**config.mk**
```make
export PLATFORM = asap7
export DESIGN_NAME = serial_subtractor
export DESIGN_NICKNAME = d
export VERILOG_FILES = /design/src/rtl/serial_subtractor.sv
export SDC_FILE = /design/constraint.sdc
export NUM_CORES = 1
export LEC_CHECK = 0
export ABC_AREA = 1
export BUFFER_PORTS_ARGS = -buffer_cell BUFx2_ASAP7_75t_R
export CORE_AREA = 3 3 9.3 9.5
export CORNER = BC
export DETAILED_ROUTE_END_ITERATION = 8
export DIE_AREA = 0 0 12.3 12.5
export PLACE_DENSITY = 0.63
export SLEW_MARGIN = 10
export SYNTH_ARGS = -nofsm -noshare
export SYNTH_HDL_FRONTEND = slang
export SYNTH_SLANG_ARGS = --single-unit
```
**constraint.sdc**
```tcl
# times in ps, capacitances in fF
create_clock -name clk -period 240 [get_ports clk]
set_input_delay 12 -clock clk [delete_from_list [all_inputs] [get_ports clk]]
set_output_delay 12 -clock clk [all_outputs]
set_load 2 [all_outputs]
```
**src/rtl/serial_subtractor.sv**
```systemverilog
// Bit-serial a - b - bin, one full-subtractor cell, LSB first.
// Latency: start accepted at edge k, done high in the cycle after edge k+WIDTH.
// Backpressure: start is ignored while busy; no queuing.
module serial_subtractor #(
   parameter int WIDTH = 4
) (
   input  logic             clk,
   input  logic             rst_n,
   input  logic             start,
   input  logic [WIDTH-1:0] a,
   input  logic [WIDTH-1:0] b,
   input  logic             bin,
   output logic [WIDTH-1:0] d,
   output logic             bout,
   output logic             ovf,
   output logic             busy,
   output logic             done
);

   localparam int CW = $clog2(WIDTH);

   typedef enum logic [1:0] {IDLE, SHIFT, DONE} state_t;

   state_t           state, state_nxt;
   logic [WIDTH-1:0] a_sh, b_sh;
   logic             br;
   logic [CW-1:0]    cnt;
   logic             ai, bi, di, br_nxt, last, accept;

   assign ai     = a_sh[0];
   assign bi     = b_sh[0];
   assign di     = ai ^ bi ^ br;
   assign br_nxt = (~ai & bi) | (~(ai ^ bi) & br);
   assign last   = (cnt == CW'(WIDTH - 1));
   assign accept = (state == IDLE) && start;

   always_comb begin
      state_nxt = state;
      busy      = 1'b0;
      done      = 1'b0;
      case (state)
         IDLE:  if (start) state_nxt = SHIFT;
         SHIFT: begin
            busy = 1'b1;
            if (last) state_nxt = DONE;
         end
         DONE: begin
            busy      = 1'b1;
            done      = 1'b1;
            state_nxt = IDLE;
         end
         default: state_nxt = IDLE;
      endcase
   end

   always_ff @(posedge clk or negedge rst_n) begin
      if (!rst_n) state <= IDLE;
      else        state <= state_nxt;
   end

   always_ff @(posedge clk or negedge rst_n) begin
      if (!rst_n) begin
         a_sh <= '0;
         b_sh <= '0;
         br   <= 1'b0;
         cnt  <= '0;
         d    <= '0;
         bout <= 1'b0;
         ovf  <= 1'b0;
      end else if (accept) begin
         a_sh <= a;
         b_sh <= b;
         br   <= bin;
         cnt  <= '0;
         d    <= '0;
         bout <= 1'b0;
         ovf  <= 1'b0;
      end else if (state == SHIFT) begin
         a_sh <= a_sh >> 1;
         b_sh <= b_sh >> 1;
         br   <= br_nxt;
         cnt  <= cnt + CW'(1);
         d    <= {di, d[WIDTH-1:1]};
         // On the last shift ai/bi/di are the operand and result sign bits.
         if (last) begin
            bout <= br_nxt;
            ovf  <= (ai ^ bi) & (di ^ ai);
         end
      end
   end

endmodule

```
* Word-level counts from Yosys, hierarchy flattened
Cells that the tools add are included.
** Storage, ports and cells
- Input port bits :: 12
- Register bits after elaboration :: 19
- Logic and storage cells :: 51
- Output and inout port bits :: 8
** Operators by class
- Multiplexer cells :: 21
- Bitwise operators :: 9
- Reductions and logical operators :: 7
- $add $sub $neg :: 1
- Equal/unequal tests :: 5
** Operator list (number)
- two-way mux 4 bit :: 6
- two-way mux 1 bit :: 10
- two-way mux 2 bit :: 4
- equality test 2 bit, second input constant :: 2
- inequality test 2 bit, second input constant :: 2
- case mux 2 bit (2 select lines) :: 1
- AND reduction 2 bit :: 2
- nonzero test 2 bit :: 2
- AND 1 bit :: 3
- bitwise XOR 1 bit :: 3
- adder 2 x 1 -> 2 bit, second input constant :: 1
- equality test 2 x 1 -> 1 bit, second input constant :: 1
- zero test 2 bit :: 1
- inverter 1 bit :: 2
- OR reduction 2 bit :: 1
- logical AND 1 bit :: 1
- OR 1 bit :: 1

* Logic depth before layout (Yosys ltp)
- Depth after elaboration :: 7
- Depth in mapped cells :: 7
- Depth with buffers taken out :: 6

* Worst setup path before layout
No wires, ideal clock.
- Path type :: reg-to-reg
- From :: register state[0]
- To :: register b_sh[0]
- Path buffers :: 1
- Stages on the path, launching flop included :: 6
- Period minus slack after synthesis :: 148.4 ps
- Arrival time :: 133.4 ps
- Slack :: 91.6 ps
- Library setup time :: 15.0 ps
- Required time :: 225.0 ps
- Path through :: DFFASRHQNx1 INVx3 OAI21x1 BUFx6f NAND2x1 NAND2x1
** On the way
- Longest elaborated chain between the ends :: 3
- Elaborated cells on any way between the ends :: 5
- Those cells by class :: eq/ne (1); mux (1); reduce/logical (3)
** Ends and longest elaborated chain
- from (decl) :: line 24 : state_t state, state_nxt;
- from (signal assigned) :: line 58 : else state <= state_nxt;
- zero test 2 bit :: line 35 : assign accept = (state == IDLE) && start;
- logical AND 1 bit :: line 35
- two-way mux 4 bit or nonzero test 2 bit (tied branches)
- to (signal assigned) :: line 80 : b_sh <= b_sh >> 1;
- to (decl) :: line 25 : logic [WIDTH-1:0] a_sh, b_sh;
Several ways; a longest one is shown, not always the timed one.
A chain may end at the register's enable or synchronous reset.

* Worst setup path after layout
- From :: register state[1]
- To :: output busy
** On the way
- Longest elaborated chain between the ends :: 3
- Elaborated cells on any way between the ends :: 4
- Those cells by class :: eq/ne (2); mux (1); reduce/logical (1)
** Ends and longest elaborated chain
- equality test 2 x 1 -> 1 bit or equality test 2 bit (tied branches) :: line 41 : case (state)
- OR reduction 2 bit (no line) *
- two-way mux 1 bit * :: line 41
- to (decl) :: line 16 : output logic busy,
Mark *: on every way between the ends. The rest lies on a longest branch, timed or not.

==> flow_summary.ini <==
[floorplan]
die_h_microns = 12.5
start_util = 0.391
num_rows = 23
die_w_microns = 12.3
ios = 20
core_sq_um = 38.9
design.die.area_sq_um = 154

[sta]
tightestPinTransition_ps = 94.3
fin_setup_tns_ps = 0
fin_crit_sh = 0.809
max_freq_mhz = 5150
whs_ps = 1.35
slew_viol_final = 0
min_period_ps = 194
relSlewSlack = 0.705
setup_viol = 0
hold_violations = 0
clock_skew_ps = 2.56
rsz0062_at_grt = no

[yosys]
synth.distinct_cells = 20
syn_area_sq_um = 15.2
ys_seq_elements = 19
syn_inst = 104
syn_area_per_cell_sq_um = 0.146
yosys.area.top_type = DFFASRHQNx1
yosys_warnings = 1
ys_top_cells_by_area = DFFASRHQNx1 47%, NAND2x1 13%, NAND3x1 6.3%, AOI21x1 5.4%, AO22x1 5.2%
seq_area_frac_synth = 0.474
synth_top_area_share = 0.474

[hold_path]
hold_class = in2reg
whs_path_depth = 4

[critical_path]
slowest_delay_ps = 77
critPathArrivalTime_ps = 182
cp_slowest_cell = DFFASRHQNx1
reg2reg_depth = 3
critPathLaunchType = register
critPathKind = reg2out
endpoint_kind = primary output
crit_chain = INVx5 > NOR2x2 > OR2x2 > BUFx2
critPathMaxFanout = 10
crit_required_ps = 228

[job]
drv_cap = 0

[clocking]
cts_setup_buffers = 0
cts_max_path_buffers = 2
insertion_delay_ps = 34
clock_sinks = 19
htree_levels = 1
path_clk_slew_ps = 26
cts_root_buffer = BUFx2
cts_buffers = 3
tritoncts = built
holdBufCountCts = 17
cts_resized = 0

[routing]
wl_per_cell_microns = 1.43
firstDrtPassIters = 2
viasPerCell = 5.11
ant_nets = 0
drtIter0Drc = 20
routed-via-count = 1058
totalWireLength_microns = 297
drc = 0

[place]
dp_hpwl_microns = 231
io_buffers = 19
place.gp.congestion = 0.456

[global_route]
grtUsageTotal = 0.0235
grt_max_degree = 20
grt_pass1_wl_microns = 456
grt_overflow = 0
grt_pass1_vias = 985

[run_status]
status = completed

[power]
peakVddDrop_v = 0.00676
powerDensity_nw_per_um2 = 30400
leakage_nw = 8.99

[layout]
final_nets = 175
area_delta_synth_final_pct = 32.5
n_antenna_cell = 0
fillers = 221
final_layout_size_suffix_gt1_frac = 0.304
-- area by class of cell --
| type | instances | area (sq um) | area share |
|---|---|---|---|
| clock buffer | 4 | 0.452 | 0.0224 |
| inverter | 20 | 0.962 | 0.0478 |
| multi-input combinational | 61 | 6.58 | 0.327 |
| sequential | 19 | 7.20 | 0.358 |
| tap | 46 | 1.34 | 0.0666 |
| tie | 19 | 0.831 | 0.0413 |
| timing repair buffer | 38 | 2.77 | 0.138 |
-- logic make-up (layout without fill, tap and decap cells) --
kind of cell               count (synthesis)  after routing  share of synthesized area
AOI/OAI and AO/OA                         16             16                      0.126
adders and majority gates                  1              1                     0.0134
buffers and inverters                     23             62                     0.0902
DFF                                       19             19                      0.474
other                                      1             19                    0.00288
and+or+nand+nor                           44             44                      0.294
-- cell usage in the layout (no fill, tap or decap), types with 2 or more instances in the layout --
cell type | synthesis | routed
AND3x1 | 6 | 6
AO22x1 | 6 | 6
AOI21x1 | 7 | 7
BUFx2 | 0 | 41
DFFASRHQNx1 | 19 | 19
INVx1 | 18 | 18
NAND2x1 | 22 | 22
NAND3x1 | 6 | 6
NOR2x1 | 6 | 6
NOR2x2 | 2 | 2
TIEHIx1 | 1 | 19
-- final timing paths --
| check | startpoint | end | slack (ps) |
|---|---|---|---|
| max in group asynchronous | rst_n | br | 221 |
| worst max-delay path | state[1] | busy | 46 |
| worst max register to register | state[1] | cnt[1] | 57 |
| min in group asynchronous | rst_n | b_sh[3] | 4 |
| worst min-delay path | b[2] | b_sh[2] | 1 |
| worst min register to register | d[0] | d[0] | 47 |
-- registers in the layout, summed over array words and instances (netlist names) --
register  flops
br            1
b_sh          4
state         2
ovf           1
bout          1
a_sh          4
d             4
cnt           2
-- critical path: cells and delay by family (launching register included) --
kind / cells / cell delay (ps)
flops: 1 / 77
simple gates: 2 / 42
buf+inv: 2 / 28
-- stage by stage --
| step | power, mW | instance area [sq um] | setup WS [ps] | std cells | utilization |
|---|---|---|---|---|---|
| floorplan | 0.490 | 16.0 | 91.6 | 122 | - |
| global placement | 0.526 | 18.3 | 63.2 | 184 | 0.470 |
| detailed placement | 0.529 | 18.3 | 61.5 | 184 | 0.470 |
| CTS | 0.617 | 20.0 | 45.6 | 205 | 0.514 |
| global route | 0.640 | 20.1 | 39.0 | 207 | 0.518 |
| finish | 0.613 | 20.1 | 45.9 | 207 | 0.518 |
-- power breakdown --
part	switching, mW	leakage (nW)	internal [mW]
registers	0.0417	2.08	0.173
logic	0.190	6.55	0.125
clock network	0.0384	0.359	0.0451
-- synth_stat cells, drive strengths merged --
cell,number
NAND2,23
INV,20
DFFASRHQN,19
NOR2,8
AOI21,7
AND3,6
AO22,6
NAND3,6
BUF,3
AO21,1
FA,1
OA21,1
OAI21,1
OR2,1
TIEHI,1
-- metal layers --
layer	wire, microns	global-route usage
M7	0	0
M3	142	0.0467
M6	0	0
M4	28	0.0107
M2	105	0.0441
M5	21	0.0135
(Power assumes the default switching activity.)
